## src/rtl/mix_io_pkg.sv

```systemverilog
// Shared constants, FSM state encodings and the ASCII -> MIX character code map for the IN unit.
// Optional build macro MIX_IN_LOWERCASE_EN folds ASCII a-z onto the A-Z codes.
package mix_io_pkg;

  localparam int MIX_CARD_UNIT  = 16;
  localparam int MIX_TERM_UNIT  = 19;
  localparam int MIX_CARD_WORDS = 16;
  localparam int MIX_TERM_WORDS = 14;

  localparam logic [5:0] MIX_SPACE = 6'd0;
  localparam logic [7:0] ASCII_LF  = 8'd10;
  localparam logic [7:0] ASCII_CR  = 8'd13;

  typedef enum logic [2:0] {
    S_IDLE  = 3'd0,
    S_RECV  = 3'd1,
    S_PAD   = 3'd2,
    S_SKIP  = 3'd3,
    S_FLUSH = 3'd4
  } in_state_t;

  typedef enum logic [1:0] {
    RX_IDLE  = 2'd0,
    RX_START = 2'd1,
    RX_DATA  = 2'd2,
    RX_STOP  = 2'd3
  } rx_state_t;

  // Inverse of the character output table; anything without a MIX glyph becomes a space.
  function automatic logic [5:0] ascii_to_mix(input logic [7:0] ch);
    logic [7:0] c;
    logic [5:0] code;
    c = ch;
`ifdef MIX_IN_LOWERCASE_EN
    if (ch >= 8'd97 && ch <= 8'd122) c = ch - 8'd32;
    else c = ch;
`endif
    code = MIX_SPACE;
    if (c >= 8'd65 && c <= 8'd73)      code = 6'(c - 8'd64);
    else if (c >= 8'd74 && c <= 8'd82) code = 6'(c - 8'd63);
    else if (c >= 8'd83 && c <= 8'd90) code = 6'(c - 8'd61);
    else if (c >= 8'd48 && c <= 8'd57) code = 6'(c - 8'd18);
    else begin
      case (c)
        8'd46:   code = 6'd40;
        8'd44:   code = 6'd41;
        8'd40:   code = 6'd42;
        8'd41:   code = 6'd43;
        8'd43:   code = 6'd44;
        8'd45:   code = 6'd45;
        8'd42:   code = 6'd46;
        8'd47:   code = 6'd47;
        8'd61:   code = 6'd48;
        8'd36:   code = 6'd49;
        8'd60:   code = 6'd50;
        8'd62:   code = 6'd51;
        8'd64:   code = 6'd52;
        8'd59:   code = 6'd53;
        8'd58:   code = 6'd54;
        8'd39:   code = 6'd55;
        default: code = MIX_SPACE;
      endcase
    end
    return code;
  endfunction

endpackage

```

## src/rtl/uart_rx.sv

```systemverilog
// 8N1 UART receiver: two-flop synchroniser, mid-bit sampling, one-cycle valid strobe.
// A low stop bit is treated as a framing error and the byte is dropped.
module uart_rx
  import mix_io_pkg::*;
#(
  parameter int CLKS_PER_BIT = 104
) (
  input  logic       clk,
  input  logic       reset,
  input  logic       i_rx,
  output logic [7:0] o_data,
  output logic       o_valid
);

  localparam int CNT_W = $clog2(CLKS_PER_BIT + 1);
  localparam logic [CNT_W-1:0] FULL_LAST = CNT_W'(CLKS_PER_BIT - 1);
  localparam logic [CNT_W-1:0] HALF_LAST = CNT_W'(CLKS_PER_BIT / 2 - 1);

  logic            r_sync1, r_sync2;
  rx_state_t       r_state, w_state_nxt;
  logic [CNT_W-1:0] r_cnt, w_cnt_nxt;
  logic [2:0]      r_bit, w_bit_nxt;
  logic [7:0]      r_shift, w_shift_nxt;
  logic [7:0]      r_data, w_data_nxt;
  logic            r_valid, w_valid_nxt;

  always_comb begin
    w_state_nxt = r_state;
    w_cnt_nxt   = r_cnt;
    w_bit_nxt   = r_bit;
    w_shift_nxt = r_shift;
    w_data_nxt  = r_data;
    w_valid_nxt = 1'b0;
    case (r_state)
      RX_IDLE: begin
        w_cnt_nxt = '0;
        if (!r_sync2) w_state_nxt = RX_START;
        else          w_state_nxt = RX_IDLE;
      end
      RX_START: begin
        if (r_cnt == HALF_LAST) begin
          w_cnt_nxt = '0;
          w_bit_nxt = 3'd0;
          // a start bit that has gone high again by mid-bit was a glitch
          if (!r_sync2) w_state_nxt = RX_DATA;
          else          w_state_nxt = RX_IDLE;
        end else begin
          w_cnt_nxt = r_cnt + 1'b1;
        end
      end
      RX_DATA: begin
        if (r_cnt == FULL_LAST) begin
          w_cnt_nxt   = '0;
          w_shift_nxt = {r_sync2, r_shift[7:1]};
          if (r_bit == 3'd7) w_state_nxt = RX_STOP;
          else               w_bit_nxt   = r_bit + 3'd1;
        end else begin
          w_cnt_nxt = r_cnt + 1'b1;
        end
      end
      RX_STOP: begin
        if (r_cnt == FULL_LAST) begin
          w_cnt_nxt   = '0;
          w_state_nxt = RX_IDLE;
          if (r_sync2) begin
            w_data_nxt  = r_shift;
            w_valid_nxt = 1'b1;
          end else begin
            w_valid_nxt = 1'b0;
          end
        end else begin
          w_cnt_nxt = r_cnt + 1'b1;
        end
      end
      default: w_state_nxt = RX_IDLE;
    endcase
  end

  always_ff @(posedge clk) begin
    if (reset) begin
      r_sync1 <= 1'b1;
      r_sync2 <= 1'b1;
      r_state <= RX_IDLE;
      r_cnt   <= '0;
      r_bit   <= 3'd0;
      r_shift <= 8'd0;
      r_data  <= 8'd0;
      r_valid <= 1'b0;
    end else begin
      r_sync1 <= i_rx;
      r_sync2 <= r_sync1;
      r_state <= w_state_nxt;
      r_cnt   <= w_cnt_nxt;
      r_bit   <= w_bit_nxt;
      r_shift <= w_shift_nxt;
      r_data  <= w_data_nxt;
      r_valid <= w_valid_nxt;
    end
  end

  assign o_data  = r_data;
  assign o_valid = r_valid;

endmodule

```

## src/rtl/mix_in_unit.sv

```systemverilog
// MIX IN device: serial ASCII in, 5 six-bit codes per 30-bit word, one block written per IN.
// Optional build macro MIX_IN_LOWERCASE_EN (see mix_io_pkg::ascii_to_mix).
module mix_in_unit
  import mix_io_pkg::*;
#(
  parameter int CLKS_PER_BIT = 104,
  parameter int CARD_UNIT    = MIX_CARD_UNIT,
  parameter int TERM_UNIT    = MIX_TERM_UNIT,
  parameter int CARD_WORDS   = MIX_CARD_WORDS,
  parameter int TERM_WORDS   = MIX_TERM_WORDS
) (
  input  logic        clk,
  input  logic        reset,
  input  logic        rx,
  input  logic        start,
  input  logic [5:0]  field,
  input  logic [11:0] addressin,
  output logic [11:0] addressout,
  output logic [29:0] out,
  output logic        store,
  input  logic        ack,
  output logic        stop,
  output logic        busy,
  output logic        overrun
);

  logic [7:0] w_byte;
  logic       w_byte_valid;
  logic [5:0] w_mapped;

  uart_rx #(.CLKS_PER_BIT(CLKS_PER_BIT)) u_rx (
    .clk     (clk),
    .reset   (reset),
    .i_rx    (rx),
    .o_data  (w_byte),
    .o_valid (w_byte_valid)
  );

  assign w_mapped = ascii_to_mix(w_byte);

  in_state_t   r_state, w_state_nxt;
  logic        r_is_term, w_is_term_nxt;
  logic [4:0]  r_wc, w_wc_nxt;
  logic [2:0]  r_cc, w_cc_nxt;
  logic [23:0] r_acc, w_acc_nxt;
  logic [29:0] r_out, w_out_nxt;
  logic        r_store, w_store_nxt;
  logic [11:0] r_addr, w_addr_nxt;
  logic        r_stop, w_stop_nxt;
  logic        r_busy, w_busy_nxt;
  logic        r_overrun, w_overrun_nxt;
  logic        r_pending, w_pending_nxt;
  logic [11:0] r_next_addr, w_next_addr_nxt;

  logic        w_push;
  logic [5:0]  w_code;
  logic [4:0]  w_nwords;
  logic        w_last_char;
  logic        w_word_done;

  assign w_nwords    = r_is_term ? 5'(TERM_WORDS) : 5'(CARD_WORDS);
  assign w_last_char = (r_cc == 3'd4) && ((r_wc + 5'd1) == w_nwords);

  always_comb begin
    w_state_nxt     = r_state;
    w_is_term_nxt   = r_is_term;
    w_wc_nxt        = r_wc;
    w_cc_nxt        = r_cc;
    w_acc_nxt       = r_acc;
    w_out_nxt       = r_out;
    w_store_nxt     = r_store;
    w_addr_nxt      = r_addr;
    w_stop_nxt      = 1'b0;
    w_busy_nxt      = r_busy;
    w_overrun_nxt   = r_overrun;
    w_pending_nxt   = r_pending;
    w_next_addr_nxt = r_next_addr;
    w_push          = 1'b0;
    w_code          = MIX_SPACE;
    w_word_done     = 1'b0;

    // An IN issued while busy is queued; the CPU stays blocked until this block ends.
    if (start && r_busy) begin
      w_pending_nxt   = 1'b1;
      w_next_addr_nxt = addressin;
    end else begin
      w_pending_nxt   = r_pending;
    end

    case (r_state)
      S_IDLE: begin
        if (start) begin
          w_stop_nxt = 1'b1;
          if (field == 6'(CARD_UNIT) || field == 6'(TERM_UNIT)) begin
            w_is_term_nxt = (field == 6'(TERM_UNIT));
            w_addr_nxt    = addressin;
            w_wc_nxt      = 5'd0;
            w_cc_nxt      = 3'd0;
            w_acc_nxt     = 24'd0;
            w_busy_nxt    = 1'b1;
            w_overrun_nxt = 1'b0;
            w_state_nxt   = S_RECV;
          end else begin
            w_busy_nxt    = 1'b0;
          end
        end else begin
          w_state_nxt = S_IDLE;
        end
      end
      S_RECV: begin
        if (w_byte_valid) begin
          if (w_byte == ASCII_LF) begin
            w_state_nxt = S_RECV;
          end else if (w_byte == ASCII_CR) begin
            if (r_cc != 3'd0 || r_wc < w_nwords) w_state_nxt = S_PAD;
            else                                 w_state_nxt = S_FLUSH;
          end else begin
            w_push = 1'b1;
            w_code = w_mapped;
            if (w_last_char) w_state_nxt = S_SKIP;
            else             w_state_nxt = S_RECV;
          end
        end else begin
          w_state_nxt = S_RECV;
        end
      end
      S_PAD: begin
        w_push = 1'b1;
        w_code = MIX_SPACE;
        if (w_last_char) w_state_nxt = S_FLUSH;
        else             w_state_nxt = S_PAD;
      end
      S_SKIP: begin
        if (w_byte_valid && w_byte == ASCII_CR) w_state_nxt = S_FLUSH;
        else                                    w_state_nxt = S_SKIP;
      end
      S_FLUSH: begin
        if (!r_store) begin
          if (w_pending_nxt) begin
            w_addr_nxt    = w_next_addr_nxt;
            w_wc_nxt      = 5'd0;
            w_cc_nxt      = 3'd0;
            w_pending_nxt = 1'b0;
            w_stop_nxt    = 1'b1;
            w_state_nxt   = S_RECV;
          end else begin
            w_busy_nxt    = 1'b0;
            w_state_nxt   = S_IDLE;
          end
        end else begin
          w_state_nxt = S_FLUSH;
        end
      end
      default: w_state_nxt = S_IDLE;
    endcase

    // Character packing; a completed word is dropped if the previous one is still unaccepted.
    if (w_push) begin
      if (r_cc == 3'd4) begin
        w_word_done = 1'b1;
        w_cc_nxt    = 3'd0;
        w_wc_nxt    = r_wc + 5'd1;
        if (!r_store || ack) begin
          w_out_nxt   = {r_acc, w_code};
          w_store_nxt = 1'b1;
        end else begin
          w_overrun_nxt = 1'b1;
        end
      end else begin
        w_acc_nxt = {r_acc[17:0], w_code};
        w_cc_nxt  = r_cc + 3'd1;
      end
    end else begin
      w_word_done = 1'b0;
    end

    if (r_store && ack) begin
      w_addr_nxt  = r_addr + 12'd1;
      w_store_nxt = w_word_done;
    end else begin
      w_addr_nxt  = w_addr_nxt;
    end
  end

  always_ff @(posedge clk) begin
    if (reset) begin
      r_state     <= S_IDLE;
      r_is_term   <= 1'b0;
      r_wc        <= 5'd0;
      r_cc        <= 3'd0;
      r_acc       <= 24'd0;
      r_out       <= 30'd0;
      r_store     <= 1'b0;
      r_addr      <= 12'd0;
      r_stop      <= 1'b0;
      r_busy      <= 1'b0;
      r_overrun   <= 1'b0;
      r_pending   <= 1'b0;
      r_next_addr <= 12'd0;
    end else begin
      r_state     <= w_state_nxt;
      r_is_term   <= w_is_term_nxt;
      r_wc        <= w_wc_nxt;
      r_cc        <= w_cc_nxt;
      r_acc       <= w_acc_nxt;
      r_out       <= w_out_nxt;
      r_store     <= w_store_nxt;
      r_addr      <= w_addr_nxt;
      r_stop      <= w_stop_nxt;
      r_busy      <= w_busy_nxt;
      r_overrun   <= w_overrun_nxt;
      r_pending   <= w_pending_nxt;
      r_next_addr <= w_next_addr_nxt;
    end
  end

  assign addressout = r_addr;
  assign out        = r_out;
  assign store      = r_store;
  assign stop       = r_stop;
  assign busy       = r_busy;
  assign overrun    = r_overrun;

endmodule

```

## config.mk

```make
export PLATFORM = asap7
export DESIGN_NAME = mix_in_unit
export DESIGN_NICKNAME = d
export VERILOG_FILES = /design/src/rtl/mix_io_pkg.sv /design/src/rtl/uart_rx.sv /design/src/rtl/mix_in_unit.sv
export SDC_FILE = /design/constraint.sdc
export NUM_CORES = 1
export LEC_CHECK = 0
export BUFFER_PORTS_ARGS = -buffer_cell BUFx2_ASAP7_75t_R
export CAP_MARGIN = 5
export CORE_ASPECT_RATIO = 0.7
export CORE_UTILIZATION = 40
export CORNER = TC
export CTS_CLUSTER_DIAMETER = 20
export CTS_CLUSTER_SIZE = 25
export DETAILED_ROUTE_END_ITERATION = 16
export PLACE_DENSITY_LB_ADDON = 0.25
export SLEW_MARGIN = 40
export SYNTH_ARGS = -nofsm -noshare
export SYNTH_HDL_FRONTEND = slang
export SYNTH_SLANG_ARGS = --single-unit
export TNS_END_PERCENT = 10
```

## constraint.sdc

```tcl
# times in ps, capacitances in fF
create_clock -name clk -period 345 [get_ports clk]
set_clock_uncertainty 5 [all_clocks]
set_input_delay 103.5 -clock clk [delete_from_list [all_inputs] [get_ports clk]]
set_output_delay 103.5 -clock clk [all_outputs]
set_load 10 [all_outputs]
```

## asap7_excerpts/config.mk

```make
# Some lines of asap7/config.mk
# The design's config.mk overrides what is set with ?=.
export DONT_USE_CELLS          = *x1p*_ASAP7* *xp*_ASAP7*
export DONT_USE_CELLS          += SDF* ICG*
export IO_PLACER_H             ?= M4
export IO_PLACER_V             ?= M5
export MIN_ROUTING_LAYER       ?= M2
export MIN_CLK_ROUTING_LAYER   ?= M4
export MAX_ROUTING_LAYER       ?= M7
```

## asap7_excerpts/tech.lef

```lef
# Some lines of asap7/lef/asap7_tech_1x_201209.lef
LAYER M1
  TYPE ROUTING ;
  DIRECTION VERTICAL ;
  PITCH 0.036 ;
  WIDTH 0.018 ;
END M1
LAYER M2
  TYPE ROUTING ;
  DIRECTION HORIZONTAL ;
  WIDTH 0.018 ;
  PITCH 0.045 0.036 ;
END M2
LAYER M3
  TYPE ROUTING ;
  DIRECTION VERTICAL ;
  PITCH 0.036 ;
  WIDTH 0.018 ;
END M3
LAYER M4
  TYPE ROUTING ;
  DIRECTION HORIZONTAL ;
  PITCH 0.048 ;
  WIDTH 0.024 ;
END M4
LAYER M5
  TYPE ROUTING ;
  DIRECTION VERTICAL ;
  PITCH 0.048 ;
  WIDTH 0.024 ;
END M5
LAYER M6
  TYPE ROUTING ;
  DIRECTION HORIZONTAL ;
  PITCH 0.064 ;
  WIDTH 0.032 ;
END M6
LAYER M7
  TYPE ROUTING ;
  DIRECTION VERTICAL ;
  PITCH 0.064 ;
  WIDTH 0.032 ;
  TYPE ROUTING ;
  DIRECTION VERTICAL ;
END M7
# Some lines of asap7/lef/asap7sc7p5t_28_R_1x_220121a.lef
SITE asap7sc7p5t
  CLASS CORE ;
  SIZE 0.054 BY 0.270 ;
END asap7sc7p5t
```

## asap7_excerpts/setRC.tcl

```tcl
# Some lines of asap7/setRC.tcl
# Resistance in kohm and capacitance in fF, per um of wire. Final timing uses extracted values instead.
set_layer_rc -layer M2 -resistance 4.62311E-02 -capacitance 1.84542E-01
set_layer_rc -layer M3 -resistance 3.63251E-02 -capacitance 1.53955E-01
set_layer_rc -layer M4 -resistance 2.03083E-02 -capacitance 1.89434E-01
set_layer_rc -layer M5 -resistance 1.93005E-02 -capacitance 1.71593E-01
set_layer_rc -layer M6 -resistance 1.18619E-02 -capacitance 1.76146E-01
set_layer_rc -layer M7 -resistance 1.25311E-02 -capacitance 1.47030E-01
set_wire_rc -signal -resistance 3.23151E-02 -capacitance 1.73323E-01
set_wire_rc -clock -resistance 5.13971E-02 -capacitance 1.44549E-01
```

## asap7_excerpts/cells.lib

```liberty
/* Excerpt of the cell library that the flow read, with its values unchanged. Cells: for some kinds
   of gate, the type with the most total area after synthesis of run 1. It also covers part of the
   worst setup path after layout of run 1. Delay tables are given for some arcs of that path, cut to
   the rows and columns near its slews and loads. Where several tables fit an arc's edges, the
   slowest sets its delay; tables that set no delay on this path are left out. All files have the
   units and conditions of the first. Other cells, attributes and tables are omitted. */
/* asap7/lib/NLDM/asap7sc7p5t_AO_RVT_TT_nldm_211120.lib.gz */
library (asap7sc7p5t_AO_RVT_TT_nldm_211120) {
  delay_model : table_lookup;
  capacitive_load_unit (1,ff);
  leakage_power_unit : "1pW";
  time_unit : "1ps";
  voltage_unit : "1V";
  input_threshold_pct_fall : 50;
  input_threshold_pct_rise : 50;
  nom_temperature : 25;
  nom_voltage : 0.7;
  output_threshold_pct_fall : 50;
  output_threshold_pct_rise : 50;
  slew_lower_threshold_pct_fall : 10;
  slew_lower_threshold_pct_rise : 10;
  slew_upper_threshold_pct_fall : 90;
  slew_upper_threshold_pct_rise : 90;
  operating_conditions (PVT_0P7V_25C) {
    process : 1;
    temperature : 25;
    voltage : 0.7;
  }
  lu_table_template (delay_template_7x7_x1) {
    variable_1 : input_net_transition;
    variable_2 : total_output_net_capacitance;
  }
  cell (AO33x2_ASAP7_75t_R) {
    area : 0.1458;
    pin (Y) {
      direction : output;
      function : "(A1 * A2 * A3) + (B1 * B2 * B3)";
      timing () {
        related_pin : "B1";
        timing_sense : positive_unate;
        timing_type : combinational;
        when : "(A1 * A2 * !A3 * B2 * B3)";
        cell_fall (delay_template_7x7_x1) {
          index_1 ("5, 10, 20");
          index_2 ("1.44, 2.88");
          values ( \
            "37.8861, 42.0638", \
            "39.2148, 43.3715", \
            "42.0579, 46.2213" \
          );
        }
      }
    }
    pin (A1) {
      direction : input;
      capacitance : 0.492687;
      rise_capacitance : 0.487809;
      fall_capacitance : 0.492687;
    }
    pin (A2) {
      direction : input;
      capacitance : 0.428966;
      rise_capacitance : 0.428966;
      fall_capacitance : 0.426029;
    }
    pin (A3) {
      direction : input;
      capacitance : 0.462165;
      rise_capacitance : 0.462165;
      fall_capacitance : 0.45874;
    }
    pin (B1) {
      direction : input;
      capacitance : 0.525446;
      rise_capacitance : 0.525077;
      fall_capacitance : 0.525446;
    }
    pin (B2) {
      direction : input;
      capacitance : 0.467888;
      rise_capacitance : 0.467888;
      fall_capacitance : 0.460805;
    }
    pin (B3) {
      direction : input;
      capacitance : 0.489034;
      rise_capacitance : 0.489034;
      fall_capacitance : 0.481269;
    }
  }
}
/* asap7/lib/NLDM/asap7sc7p5t_INVBUF_RVT_TT_nldm_220122.lib.gz */
library (asap7sc7p5t_INVBUF_RVT_TT_nldm_211120) {
  lu_table_template (delay_template_7x7_x1) {
    variable_1 : input_net_transition;
    variable_2 : total_output_net_capacitance;
  }
  cell (BUFx3_ASAP7_75t_R) {
    area : 0.08748;
    pin (Y) {
      direction : output;
      function : "A";
      timing () {
        related_pin : "A";
        timing_sense : positive_unate;
        timing_type : combinational;
        cell_fall (delay_template_7x7_x1) {
          index_1 ("20, 40");
          index_2 ("1.44, 2.88");
          values ( \
            "22.0225, 24.2364", \
            "28.2286, 30.5576" \
          );
        }
      }
    }
    pin (A) {
      direction : input;
      capacitance : 0.62959;
      rise_capacitance : 0.62959;
      fall_capacitance : 0.629566;
    }
  }
}
/* asap7/lib/NLDM/asap7sc7p5t_OA_RVT_TT_nldm_211120.lib.gz */
library (asap7sc7p5t_OA_RVT_TT_nldm_211120) {
  lu_table_template (delay_template_7x7_x1) {
    variable_1 : input_net_transition;
    variable_2 : total_output_net_capacitance;
  }
  cell (OA211x2_ASAP7_75t_R) {
    area : 0.11664;
    leakage_power () {
      value : 158.446;
    }
    pin (Y) {
      direction : output;
      function : "(A1 * B * C) + (A2 * B * C)";
      timing () {
        related_pin : "A1";
        timing_sense : positive_unate;
        timing_type : combinational;
        cell_fall (delay_template_7x7_x1) {
          index_1 ("5, 10, 20");
          index_2 ("1.44, 2.88, 5.76");
          values ( \
            "31.6938, 35.6554, 42.0302", \
            "32.9037, 36.8356, 43.1907", \
            "35.2463, 39.199, 45.577" \
          );
        }
      }
    }
    pin (A1) {
      direction : input;
      capacitance : 0.488092;
      rise_capacitance : 0.483123;
      fall_capacitance : 0.488092;
    }
    pin (A2) {
      direction : input;
      capacitance : 0.516908;
      rise_capacitance : 0.516651;
      fall_capacitance : 0.516908;
    }
    pin (B) {
      direction : input;
      capacitance : 0.393812;
      rise_capacitance : 0.393812;
      fall_capacitance : 0.387549;
    }
    pin (C) {
      direction : input;
      capacitance : 0.404454;
      rise_capacitance : 0.404454;
      fall_capacitance : 0.395856;
    }
  }
}
/* asap7/lib/NLDM/asap7sc7p5t_SEQ_RVT_TT_nldm_220123.lib */
library (asap7sc7p5t_SEQ_RVT_TT_nldm_220123) {
  lu_table_template (delay_template_7x7) {
    variable_1 : input_net_transition;
    variable_2 : total_output_net_capacitance;
  }
  cell (DFFHQNx1_ASAP7_75t_R) {
    area : 0.2916;
    leakage_power () {
      value : 229.737;
    }
    pin (QN) {
      direction : output;
      function : "IQN";
      timing () {
        related_pin : "CLK";
        timing_sense : non_unate;
        timing_type : rising_edge;
        cell_fall (delay_template_7x7) {
          index_1 ("10, 20");
          index_2 ("1.44, 2.88, 5.76");
          values ( \
            "52.3665, 60.6831, 73.1098", \
            "55.6394, 63.9543, 76.3841" \
          );
        }
      }
    }
    pin (CLK) {
      direction : input;
      capacitance : 0.474736;
      rise_capacitance : 0.474467;
      fall_capacitance : 0.474736;
    }
    pin (D) {
      direction : input;
      capacitance : 0.558822;
      rise_capacitance : 0.558822;
      fall_capacitance : 0.555706;
    }
    ff (IQN,IQNN) {
      clocked_on : "CLK";
      next_state : "!D";
    }
  }
}
/* asap7/lib/NLDM/asap7sc7p5t_SIMPLE_RVT_TT_nldm_211120.lib.gz */
library (asap7sc7p5t_SIMPLE_RVT_TT_nldm_211120) {
  lu_table_template (delay_template_7x7_x1) {
    variable_1 : input_net_transition;
    variable_2 : total_output_net_capacitance;
  }
  cell (AND2x2_ASAP7_75t_R) {
    area : 0.08748;
    pin (Y) {
      direction : output;
      function : "(A * B)";
      timing () {
        related_pin : "A";
        timing_sense : positive_unate;
        timing_type : combinational;
        cell_fall (delay_template_7x7_x1) {
          index_1 ("10, 20");
          index_2 ("1.44, 2.88");
          values ( \
            "21.725, 24.9537", \
            "25.4196, 28.5315" \
          );
        }
      }
    }
    pin (A) {
      direction : input;
      capacitance : 0.483326;
      rise_capacitance : 0.483326;
      fall_capacitance : 0.470103;
    }
    pin (B) {
      direction : input;
      capacitance : 0.526322;
      rise_capacitance : 0.526025;
      fall_capacitance : 0.526322;
    }
  }
  cell (AND4x2_ASAP7_75t_R) {
    area : 0.11664;
    pin (Y) {
      direction : output;
      function : "(A * B * C * D)";
      timing () {
        related_pin : "D";
        timing_sense : positive_unate;
        timing_type : combinational;
        cell_fall (delay_template_7x7_x1) {
          index_1 ("20, 40");
          index_2 ("2.88, 5.76");
          values ( \
            "26.9531, 32.1482", \
            "33.6247, 38.9605" \
          );
        }
      }
    }
    pin (A) {
      direction : input;
      capacitance : 0.594102;
      rise_capacitance : 0.593134;
      fall_capacitance : 0.594102;
    }
    pin (B) {
      direction : input;
      capacitance : 0.551155;
      rise_capacitance : 0.551155;
      fall_capacitance : 0.540222;
    }
    pin (C) {
      direction : input;
      capacitance : 0.548683;
      rise_capacitance : 0.548683;
      fall_capacitance : 0.536434;
    }
    pin (D) {
      direction : input;
      capacitance : 0.565816;
      rise_capacitance : 0.565816;
      fall_capacitance : 0.553128;
    }
  }
  cell (NAND2x1_ASAP7_75t_R) {
    area : 0.08748;
    leakage_power () {
      value : 91.2355;
    }
    pin (Y) {
      direction : output;
      function : "(!A) + (!B)";
    }
    pin (A) {
      direction : input;
      capacitance : 0.990183;
      rise_capacitance : 0.990183;
      fall_capacitance : 0.953971;
    }
    pin (B) {
      direction : input;
      capacitance : 0.990331;
      rise_capacitance : 0.988843;
      fall_capacitance : 0.990331;
    }
  }
  cell (OR4x1_ASAP7_75t_R) {
    area : 0.10206;
    pin (Y) {
      direction : output;
      function : "(A) + (B) + (C) + (D)";
      timing () {
        related_pin : "D";
        timing_sense : positive_unate;
        timing_type : combinational;
        cell_fall (delay_template_7x7_x1) {
          index_1 ("5, 10");
          index_2 ("0.72, 1.44");
          values ( \
            "36.674, 40.7448", \
            "37.6846, 41.7428" \
          );
        }
      }
    }
    pin (A) {
      direction : input;
      capacitance : 0.596175;
      rise_capacitance : 0.596175;
      fall_capacitance : 0.592498;
    }
    pin (B) {
      direction : input;
      capacitance : 0.551855;
      rise_capacitance : 0.541074;
      fall_capacitance : 0.551855;
    }
    pin (C) {
      direction : input;
      capacitance : 0.547777;
      rise_capacitance : 0.537029;
      fall_capacitance : 0.547777;
    }
    pin (D) {
      direction : input;
      capacitance : 0.567232;
      rise_capacitance : 0.554792;
      fall_capacitance : 0.567232;
    }
  }
}
```

The excerpt's cells in the synthesized netlist of run 1.
Instances and area: DFFHQNx1 (count 126, total area 36.742 um^2); NAND2x1 (count 87, total area 7.611 um^2); OA211x2 (count 65, total area 7.582 um^2); AND2x2 (count 21, total area 1.837 um^2); OR4x1 (count 16, total area 1.633 um^2); AO33x2 (count 5, total area 0.729 um^2); BUFx3 (count 8, total area 0.700 um^2); AND4x2 (count 1, total area 0.117 um^2); other types (28) (count 438, total area 40.124 um^2); total (count 767, total area 97.074 um^2).

Slew, load and delay along the final worst setup path of run 1. Loads are pin plus wire capacitance. Wire resistance can move a delay away from a plain table lookup.

Path kind: register -> register. Launch clock arrival: 82.1 ps.

Arcs: DFFHQNx1 (arc CLK -> QN, transitions rise -> fall, input wire delay 0.0 ps, input transition 13.9 ps, output load 3.37 fF, cell delay 63.9 ps, arrival at the output 146.1 ps); BUFx3 (arc A -> Y, transitions fall -> fall, input wire delay 0.2 ps, input transition 39.0 ps, output load 1.40 fF, cell delay 27.8 ps, arrival at the output 174.1 ps); OA211x2 (arc A1 -> Y, transitions fall -> fall, input wire delay 0.1 ps, input transition 9.0 ps, output load 0.78 fF, cell delay 30.9 ps, arrival at the output 205.0 ps); OR5x1 (arc E -> Y, transitions fall -> fall, input wire delay 0.1 ps, input transition 13.3 ps, output load 1.97 fF, cell delay 54.3 ps, arrival at the output 259.4 ps); AND4x2 (arc D -> Y, transitions fall -> fall, input wire delay 0.2 ps, input transition 26.3 ps, output load 3.01 fF, cell delay 29.2 ps, arrival at the output 288.7 ps); AND2x2 (arc A -> Y, transitions fall -> fall, input wire delay 0.3 ps, input transition 14.9 ps, output load 0.66 fF, cell delay 21.8 ps, arrival at the output 310.8 ps); OR4x1 (arc D -> Y, transitions fall -> fall, input wire delay 0.0 ps, input transition 7.4 ps, output load 0.62 fF, cell delay 36.6 ps, arrival at the output 347.4 ps); OR2x2 (arc B -> Y, transitions fall -> fall, input wire delay 0.1 ps, input transition 13.2 ps, output load 1.40 fF, cell delay 25.0 ps, arrival at the output 372.4 ps); AO33x2 (arc B1 -> Y, transitions fall -> fall, input wire delay 0.2 ps, input transition 11.0 ps, output load 0.65 fF, cell delay 37.2 ps, arrival at the output 409.8 ps).

Arrival: 409.9 ps. Data required time: 418.6 ps. Setup slack: 8.7 ps.

==> results.json, run 1 <==
{
  "wl_mm": 2.11,
  "die_w_um": 20.6,
  "outcome": "complete, no violations",
  "synthesis.area_um2": 97.1,
  "min_period_ps": 336,
  "tightest_slew_ps": 148,
  "clock_sinks": 126,
  "ys_seq_area_share_pct": 37.8,
  "coreArea_um2": 236,
  "die_area_um2": 310,
  "rsz0062_at_grt": "yes",
  "yosys.area.top_type_share_pct": 37.8,
  "start_kind": "flop",
  "grt_pass1_vias": 6328,
  "whs_ps": 36.3,
  "hp-class": "input port to flop",
  "htree_num_levels": 4,
  "die_height_um": 15.0,
  "portBuffers": 68,
  "synthTopCellsByArea": "DFFHQNx1 38%, NAND2x1 7.8%, OA211x2 7.8%",
  "postRouteAntennaNets": 0,
  "fin_crit_sh_pct": 97.5,
  "maxSlewHeadroom_pct": 53.7,
  "critPathBufInv": 1,
  "syn-num-nets": 790,
  "cts_buffers": 17,
  "setup_viol": 0,
  "yosysTopAreaCell": "DFFHQNx1",
  "postSynthAreaPerCell_um2": 0.127,
  "hpwl_mm": 1.55,
  "rows": 47,
  "root_buffer": "BUFx4",
  "yosysUniqueCellTypes": 36,
  "finalMaxSlewViolations": 0,
  "num-nets-final": 894,
  "m2Wirelength_mm": 1.02,
  "path_delay_family": "simple AND/OR/NAND/NOR gates",
  "powerDensity_nw_per_um2": 9050,
  "slowest_delay_ps": 64,
  "maxCapViolCount": 0,
  "grt_usage_pct": 8.22,
  "drcViolationCount": 0,
  "dr_total_vias": 7310,
  "syn_to_final_growth_pct": 16.5,
  "ir_worst_vdd_v": 0.00357,
  "ys_warn_count": 1,
  "tns_ps": 0,
  "cp_cell_sequence": "BUFx3 -> OA211x2 -> OR5x1 -> AND4x2 -> AND2x2 -> OR4x1 -> OR2x2 -> AO33x2",
  "drt-initial-drc-count": 168,
  "ios": 69,
  "initial_core_util_pct": 41.2,
  "critPathArrivalTime_ps": 410,
  "cp_slowest_cell": "DFFHQNx1",
  "grt_max_degree": 40,
  "gp_congestion": 0.571,
  "cp-end-kind": "flop",
  "nFillCells": 1175,
  "insertion_delay_ps": 84,
  "synth_cells": 767,
  "wl_m4_um": 171,
  "utilization_pct": 48.0,
  "path_class": "flop to flop",
  "vias_per_cell": 7.50,
  "clk_pin_slew_ps": 15,
  "cts_tree": "done",
  "drt_first_pass_iters": 4,
  "wire_per_inst_um": 2.16,
  "worstPathRequired_ps": 419,
  "ys_ff_latch": 126,
  "wl_m3_um": 847,
  "n_antenna_cell": 0,
  "power.leakage_nw": 122,
  "clk_path_buf_depth": 2,
  "power.total_mw": 1.02,
  "fmax_mhz": 2970,
  "path_max_fanout": 4,
  "hold_viol": 0,
  "grt_pass1_wl_mm": 3.27,
  "grt-ovfl-total": 0,
  "drive_gt1_share_pct": 41.1
}
layer usage:
layer	vias up	track usage (%)	part of all wire, %
M6	0	0	0
M3	394	12.8	40
M1	2877	-	-
M2	3960	22.7	48
M7	-	0	0
M4	79	2.45	8.1
M5	0	2.67	3.4
per-stage QoR:
step / instances / setup slack, ps / cell area (um2)
finish: 975 / 8.75 / 113
global placement: 942 / -3.91 / 107
detailed placement: 942 / -6.73 / 107
floorplan: 767 / -6.02 / 97.2
global route: 975 / -0.0187 / 113
CTS: 971 / 1.97 / 113
worst register-to-register path, stage delays in order (launching register included):
cell and delay [ps]:
DFFHQNx1 64, BUFx3 28, OA211x2 31, OR5x1 54, AND4x2 29, AND2x2 22
OR4x1 37, OR2x2 25, AO33x2 37
final timing paths:
path / startpoint / to / slack, ps / cells past startpoint
max: u_rx.o_data[0] / r_acc[4] / 9 / 8
min: rx / u_rx.r_sync1 / 36 / 2
max reg2reg: u_rx.o_data[0] / r_acc[4] / 9 / 8
min reg2reg: u_rx.r_sync1 / u_rx.r_sync2 / 41 / 1
cells by family after synthesis:
family	Yosys count	synth area share [%]
compound gates	214	25.2
xor+xnor	11	1.82
buf+inv	137	8.17
flops	126	37.8
simple gates	279	26.9
cell usage after synthesis (all sizes together):
master,n
AO221,7
OAI22,3
BUF,47
AND4,11
NAND2,87
NOR3,2
AND2,21
XOR2,6
XNOR2,5
NOR2,45
DFFHQN,126
AO211,1
OAI21,6
AOI221,3
OR3,38
OR4,16
AOI211,5
AO33,5
AND5,3
INV,90
AO22,3
AO32,12
OA21,55
AOI21,20
OR2,20
AO21,29
AND3,32
OA211,65
OR5,4
cell usage in the layout, fill, tap and decap left out, drive strengths merged:
cell type,netlist,final
BUF,47,161
DFFHQN,126,126
INV,90,90
NAND2,87,87
OA211,65,65
OA21,55,55
NOR2,45,45
OR3,38,38
AND3,32,32
AO21,29,29
AND2,21,21
OR2,20,20
AOI21,20,20
OR4,16,16
AO32,12,12
AND4,11,11
AO221,7,7
OAI21,6,6
XOR2,6,6
XNOR2,5,5
AOI211,5,5
AO33,5,5
OR5,4,4
OAI22,3,3
AND5,3,3
AOI221,3,3
AO22,3,3
NOR3,2,2
AO211,1,1
registers in the layout, summed over array words and instances (netlist names), 2 cells and up:
signal and count:
addressout 12, out 30, r_acc 24, r_cc 3, r_next_addr 12, r_state 3
r_wc 5, u_rx.o_data 8, u_rx.r_bit 3, u_rx.r_cnt 7, u_rx.r_shift 8, u_rx.r_state 2
where the power goes:
part | switching (mW) | internal, mW | leakage, nW | total, mW
Clock | 0.174 | 0.352 | 8.78 | 0.525
Combinational | 0.0342 | 0.0221 | 85.6 | 0.0563
Sequential | 0.00291 | 0.440 | 27.6 | 0.443
area by class of cell:
class	instances	area, um2	share of cell area (%)
tap	94	2.74	2.42
multi-input combinational	504	52.5	46.4
sequential	126	36.7	32.5
inverter	90	3.98	3.52
clock buffer	29	5.90	5.22
timing repair buffer	132	11.2	9.92
timing repair:
action	in CTS	in global routing
setup buffers	0	4
endpoints found under the setup margin	0	4
hold buffers	0	0
gates resized for setup	0	2
Note: power is estimated with default switching activity, not from simulation.
==> inputs of run 2 (changes only) <==
--- a/config.mk
+++ b/config.mk
@@ -5,7 +5,6 @@
 export SDC_FILE = /design/constraint.sdc
 export NUM_CORES = 1
 export LEC_CHECK = 0
-export BUFFER_PORTS_ARGS = -buffer_cell BUFx2_ASAP7_75t_R
 export CAP_MARGIN = 5
 export CORE_ASPECT_RATIO = 0.7
 export CORE_UTILIZATION = 40
@@ -13,7 +12,8 @@
 export CTS_CLUSTER_DIAMETER = 20
 export CTS_CLUSTER_SIZE = 25
 export DETAILED_ROUTE_END_ITERATION = 16
-export PLACE_DENSITY_LB_ADDON = 0.25
+export DONT_BUFFER_PORTS = 1
+export PLACE_DENSITY_LB_ADDON = 0.12
 export SLEW_MARGIN = 40
 export SYNTH_ARGS = -nofsm -noshare
 export SYNTH_HDL_FRONTEND = slang
==> run 2 against run 1 <==
Register-to-register slack about the same. Core utilization down 2.3 points. Critical endpoint unchanged. Wire length about the same. Count of clock-buffer cells in the layout down 5. Critical path depth unchanged. Non-clock buffer count down 73. Cell count down 7.5%. Sequential share of layout area up 1.6 points. Sequential power about the same. Largest power group unchanged. Combinational power down 25%. Total power down 0.36%.
==> results.json, run 2 (synthesized netlist as in run 1, its figures left out) <==
{
  "worstPathRequired_ps": 417,
  "die_area_um2": 310,
  "whs_ps": 12.3,
  "hp-class": "input port to flop",
  "hp-start": "reset",
  "stdcell_area_um2": 108,
  "grt_pass1_vias": 6330,
  "dr_total_vias": 6957,
  "timing.rr.start": "u_rx.o_data[1]",
  "path_class": "flop to flop",
  "worst-r2r-cell-count": 8,
  "clk_pin_slew_ps": 15,
  "hold_depth": 1,
  "setup_viol": 0,
  "die_height_um": 15.0,
  "clk_path_buf_depth": 2,
  "placed_area_um2": 101,
  "layout_common_cells": "125 x DFFHQNx1, 88 x INVx1, 87 x NAND2x1, 65 x OA211x2, 55 x OA21x2",
  "vias_per_cell": 7.71,
  "p_clk_share_pct": 52.5,
  "hpwl_mm": 1.59,
  "utilization_pct": 45.7,
  "portBuffers": 0,
  "path_max_fanout": 11,
  "num-nets-final": 821,
  "p_int_mw": 0.808,
  "grt-ovfl-total": 0,
  "start_kind": "flop",
  "ios": 69,
  "tns_ps": 0,
  "initial_core_util_pct": 41.2,
  "grt_pass1_wl_mm": 3.29,
  "reg2reg_to": "r_acc[4]",
  "fin_crit_sh_pct": 97.6,
  "htree_num_levels": 4,
  "powerDensity_nw_per_um2": 9470,
  "hold_viol": 0,
  "min_period_ps": 337,
  "rsz0062_at_grt": "no",
  "cp-end-kind": "flop",
  "power.leakage_nw": 114,
  "cts_tree": "done",
  "comb_power_share_pct": 4.1,
  "largest_reg_flops": 30,
  "final_common_cell": "DFFHQNx1",
  "cts_buffers": 17,
  "syn_to_final_growth_pct": 11.0,
  "wire_per_inst_um": 2.34,
  "gp_congestion": 0.588,
  "drt_first_pass_iters": 4,
  "drt-initial-drc-count": 227,
  "die_w_um": 20.6,
  "swShare_pct": 20.8,
  "root_buffer": "BUFx4",
  "insertion_delay_ps": 85,
  "reg2reg_slack_ps": 8,
  "maxCapViolCount": 0,
  "rows": 47,
  "grt_usage_pct": 8.37,
  "n_antenna_cell": 0,
  "fmax_mhz": 2970,
  "grt_max_degree": 41,
  "ir_worst_vdd_v": 0.00315,
  "postRouteAntennaNets": 0,
  "drive_gt1_share_pct": 35.8,
  "clock_sinks": 126,
  "wl_mm": 2.11,
  "finalMaxSlewViolations": 0,
  "outcome": "complete, no violations",
  "seq_power_share_pct": 43.4,
  "critPathArrivalTime_ps": 408,
  "crit_path_start": "u_rx.o_data[1]",
  "drcViolationCount": 0,
  "whs_endpoint": "r_pending",
  "tightest_slew_ps": 117,
  "maxSlewHeadroom_pct": 63.4,
  "power.switching_mw": 0.212,
  "coreArea_um2": 236
}
-- run 2: changes by cell type in the layout (fill, tap and decap cells not counted), sizes merged --
cell,before,now
INV,90,95
BUF,161,83
-- run 2: area by class of cell --
cell class | instances | area, um2
Clock buffer | 24 | 5.64
Tap cell | 94 | 2.74
Fill cell | 1180 | 128
Multi-Input combinational cell | 504 | 52.5
Timing Repair Buffer | 59 | 5.72
Sequential cell | 126 | 36.8
Clock inverter | 5 | 0.394
Inverter | 90 | 3.98
-- run 2: timing repair --
action	4_1_cts	5_1_grt
resized for setup	0	2
setup endpoints to repair	0	9
setup buffers	0	3
hold buffers	0	0
-- run 2: how the worst max path moves through the flow --
stage                          endpoint  slack (ps)  depth (start not counted)
after floorplan           addressout[7]          -6                          7
after global placement    addressout[9]          12                          7
after detailed placement  addressout[3]           7                          7
after CTS                      r_acc[4]           5                          8
after global routing           r_acc[4]         0.4                          8
final                          r_acc[4]           8                          8
-- run 2: stage by stage --
| stage | instances | setup slack, ps | total power, mW |
|---|---|---|---|
| final | 902 | 8.34 | 1.02 |
| after floorplan | 767 | -6.02 | 0.496 |
| after detailed placement | 871 | 6.57 | 0.498 |
| after global placement | 871 | 11.9 | 0.498 |
| after global routing | 902 | 0.359 | 1.04 |
| after CTS | 900 | 5.34 | 1.03 |
-- run 2: power by group through the flow --
stage / combinational, mW / sequential (mW) / clock [mW]
finish: 0.0421 / 0.443 / 0.536
global route: 0.0440 / 0.442 / 0.557
CTS: 0.0422 / 0.442 / 0.542
detailed placement: 0.0420 / 0.456 / 0
global placement: 0.0418 / 0.456 / 0
floorplan: 0.0407 / 0.455 / 0
-- run 2: critical path: stages, from the launching register on --
cell,delay [ps]
DFFHQNx1,65
BUFx6f,30
OA211x2,32
OR5x1,52
AND4x2,25
AND2x2,21
OR4x1,37
OR2x2,25
AO33x2,37
-- run 2: routing by layer --
metal	wire [um]	share of wire (%)	track usage, %
M7	0	0	0
M6	0	0	0
M5	76	3.6	2.27
M4	220	10	3.47
M3	864	41	13.8
M2	948	45	21.7
==> inputs of run 3 (changes only) <==
--- a/config.mk
+++ b/config.mk
@@ -6,6 +6,8 @@
 export NUM_CORES = 1
 export LEC_CHECK = 0
 export CAP_MARGIN = 5
+export CELL_PAD_IN_SITES_DETAIL_PLACEMENT = 0
+export CELL_PAD_IN_SITES_GLOBAL_PLACEMENT = 1
 export CORE_ASPECT_RATIO = 0.7
 export CORE_UTILIZATION = 40
 export CORNER = TC
==> run 3 against run 2 <==
Sequential power barely moved. Cell area decreased by 0.62%. First-iteration DRC count is 1.8% lower. Critical path type unchanged. Largest power group unchanged.
==> results.json, run 3 (synthesized netlist as in run 1, its figures left out) <==
{
  "die_w_um": 20.6,
  "cts_buffers": 17,
  "layout_common_cells": "125 x DFFHQNx1, 88 x INVx1, 87 x NAND2x1, 65 x OA211x2, 55 x OA21x2",
  "setup_viol": 0,
  "num-nets-final": 813,
  "swShare_pct": 20.8,
  "cts_hold_repair.buffers": 0,
  "power.total_mw": 1.02,
  "p_int_mw": 0.807,
  "comb_power_share_pct": 4.0,
  "grt-ovfl-total": 0,
  "seq_power_share_pct": 43.4,
  "cts_tree": "done",
  "power.switching_mw": 0.212,
  "clock_sinks": 126,
  "wl_m3_um": 879,
  "stdcell_area_um2": 107,
  "fmax_mhz": 2980,
  "finalMaxSlewViolations": 0,
  "min_period_ps": 335,
  "wl_mm": 2.13,
  "gp_congestion": 0.594,
  "ios": 69,
  "vias_per_cell": 7.84,
  "root_buffer": "BUFx4",
  "drt-initial-drc-count": 223,
  "die_area_um2": 310,
  "htree_num_levels": 4,
  "rsz0062_at_grt": "no",
  "dp.cells": 864,
  "placed_area_um2": 101,
  "maxSlewHeadroom_pct": 61.2,
  "maxCapViolCount": 0,
  "wire_per_inst_um": 2.37,
  "power.leakage_nw": 112,
  "coreArea_um2": 236,
  "cp-end-kind": "flop",
  "syn_to_final_growth_pct": 10.3,
  "dr_total_vias": 7031,
  "final_common_cell": "DFFHQNx1",
  "wl_m4_um": 214,
  "start_kind": "flop",
  "outcome": "complete, no violations",
  "n_antenna_cell": 0,
  "portBuffers": 0,
  "worstPathRequired_ps": 416,
  "rows": 47,
  "p_clk_share_pct": 52.6,
  "final_cells": 897,
  "grt_pass1_wl_mm": 3.34,
  "grt_pass1_vias": 6236,
  "drt_first_pass_iters": 4,
  "path_class": "flop to flop",
  "clk_pin_slew_ps": 15,
  "hold_viol": 0,
  "ir_worst_vdd_v": 0.00324,
  "drive_gt1_share_pct": 35.4,
  "critPathArrivalTime_ps": 407,
  "insertion_delay_ps": 84,
  "largest_reg_flops": 30,
  "path_max_fanout": 10,
  "powerDensity_nw_per_um2": 9520,
  "hp-class": "input port to flop",
  "drcViolationCount": 0,
  "grt_max_degree": 67,
  "clk_path_buf_depth": 2,
  "m2Wirelength_um": 969,
  "fin_crit_sh_pct": 97.2,
  "postRouteAntennaNets": 0,
  "grt_usage_pct": 8.44,
  "die_height_um": 15.0,
  "initial_core_util_pct": 41.2,
  "hpwl_mm": 1.56,
  "tightest_slew_ps": 124
}
-- run 3: changes by cell type in the layout (fill, tap and decap cells not counted), sizes merged --
| cell | delta |
|---|---|
| BUF | -3 |
| INV | -2 |
-- run 3: critical path: stages (launching register included) --
cell and delay, ps:
DFFHQNx1 65, BUFx3 36, NOR2x1 22, AND3x1 22
AO32x1 29, AO22x1 35, OR5x1 49, AO21x1 25
AO33x2 39
-- run 3: worst paths after layout --
| check | to | depth (start not counted) | slack, ps | start |
|---|---|---|---|---|
| max | r_acc[2] | 8 | 10 | u_rx.o_data[0] |
| min | addressout[0] | 1 | 15 | reset |
| max reg2reg | r_acc[2] | 8 | 10 | u_rx.o_data[0] |
| min reg2reg | u_rx.r_sync2 | 1 | 41 | u_rx.r_sync1 |
-- run 3: cell type report --
class / count / area [um2]
Fill cell: 1162 / 129
Clock buffer: 29 / 5.85
Multi-Input combinational cell: 504 / 52.5
Clock inverter: 3 / 0.277
Tap cell: 94 / 2.74
Inverter: 90 / 3.98
Timing Repair Buffer: 51 / 4.96
Sequential cell: 126 / 36.8
-- run 3: metrics by stage --
stage	util [%]	hold slack (ps)	setup TNS, ps	setup slack, ps
5_1_grt	45.4	5.15	0	1.19
3_3_place_gp	42.8	42.2	0	8.05
3_5_place_dp	42.8	41.0	0	1.54
4_1_cts	45.4	9.50	0	5.57
2_1_floorplan	-	40.7	-23.2	-6.02
6_report	45.4	14.9	0	9.61
-- run 3: power by group through the flow --
stage	sequential, mW	clock, mW	combinational (mW)
after floorplan	0.455	0	0.0407
after global placement	0.456	0	0.0405
after detailed placement	0.456	0	0.0406
after CTS	0.443	0.543	0.0407
after global routing	0.442	0.556	0.0425
final	0.443	0.536	0.0407
-- run 3: metal layers --
metal  part of all wire (%)  track usage [%]
M7                        0                0
M4                       10             3.67
M2                       45             21.6
M3                       41             14.2
M6                        0                0
M5                      3.1             2.09
-- run 3: repair_timing --
| item | CTS | global route |
|---|---|---|
| resized for setup | 1 | 1 |
| setup buffers | 0 | 1 |
| endpoints found under the hold margin | 0 | 0 |
| endpoints found under the setup margin | 1 | 2 |
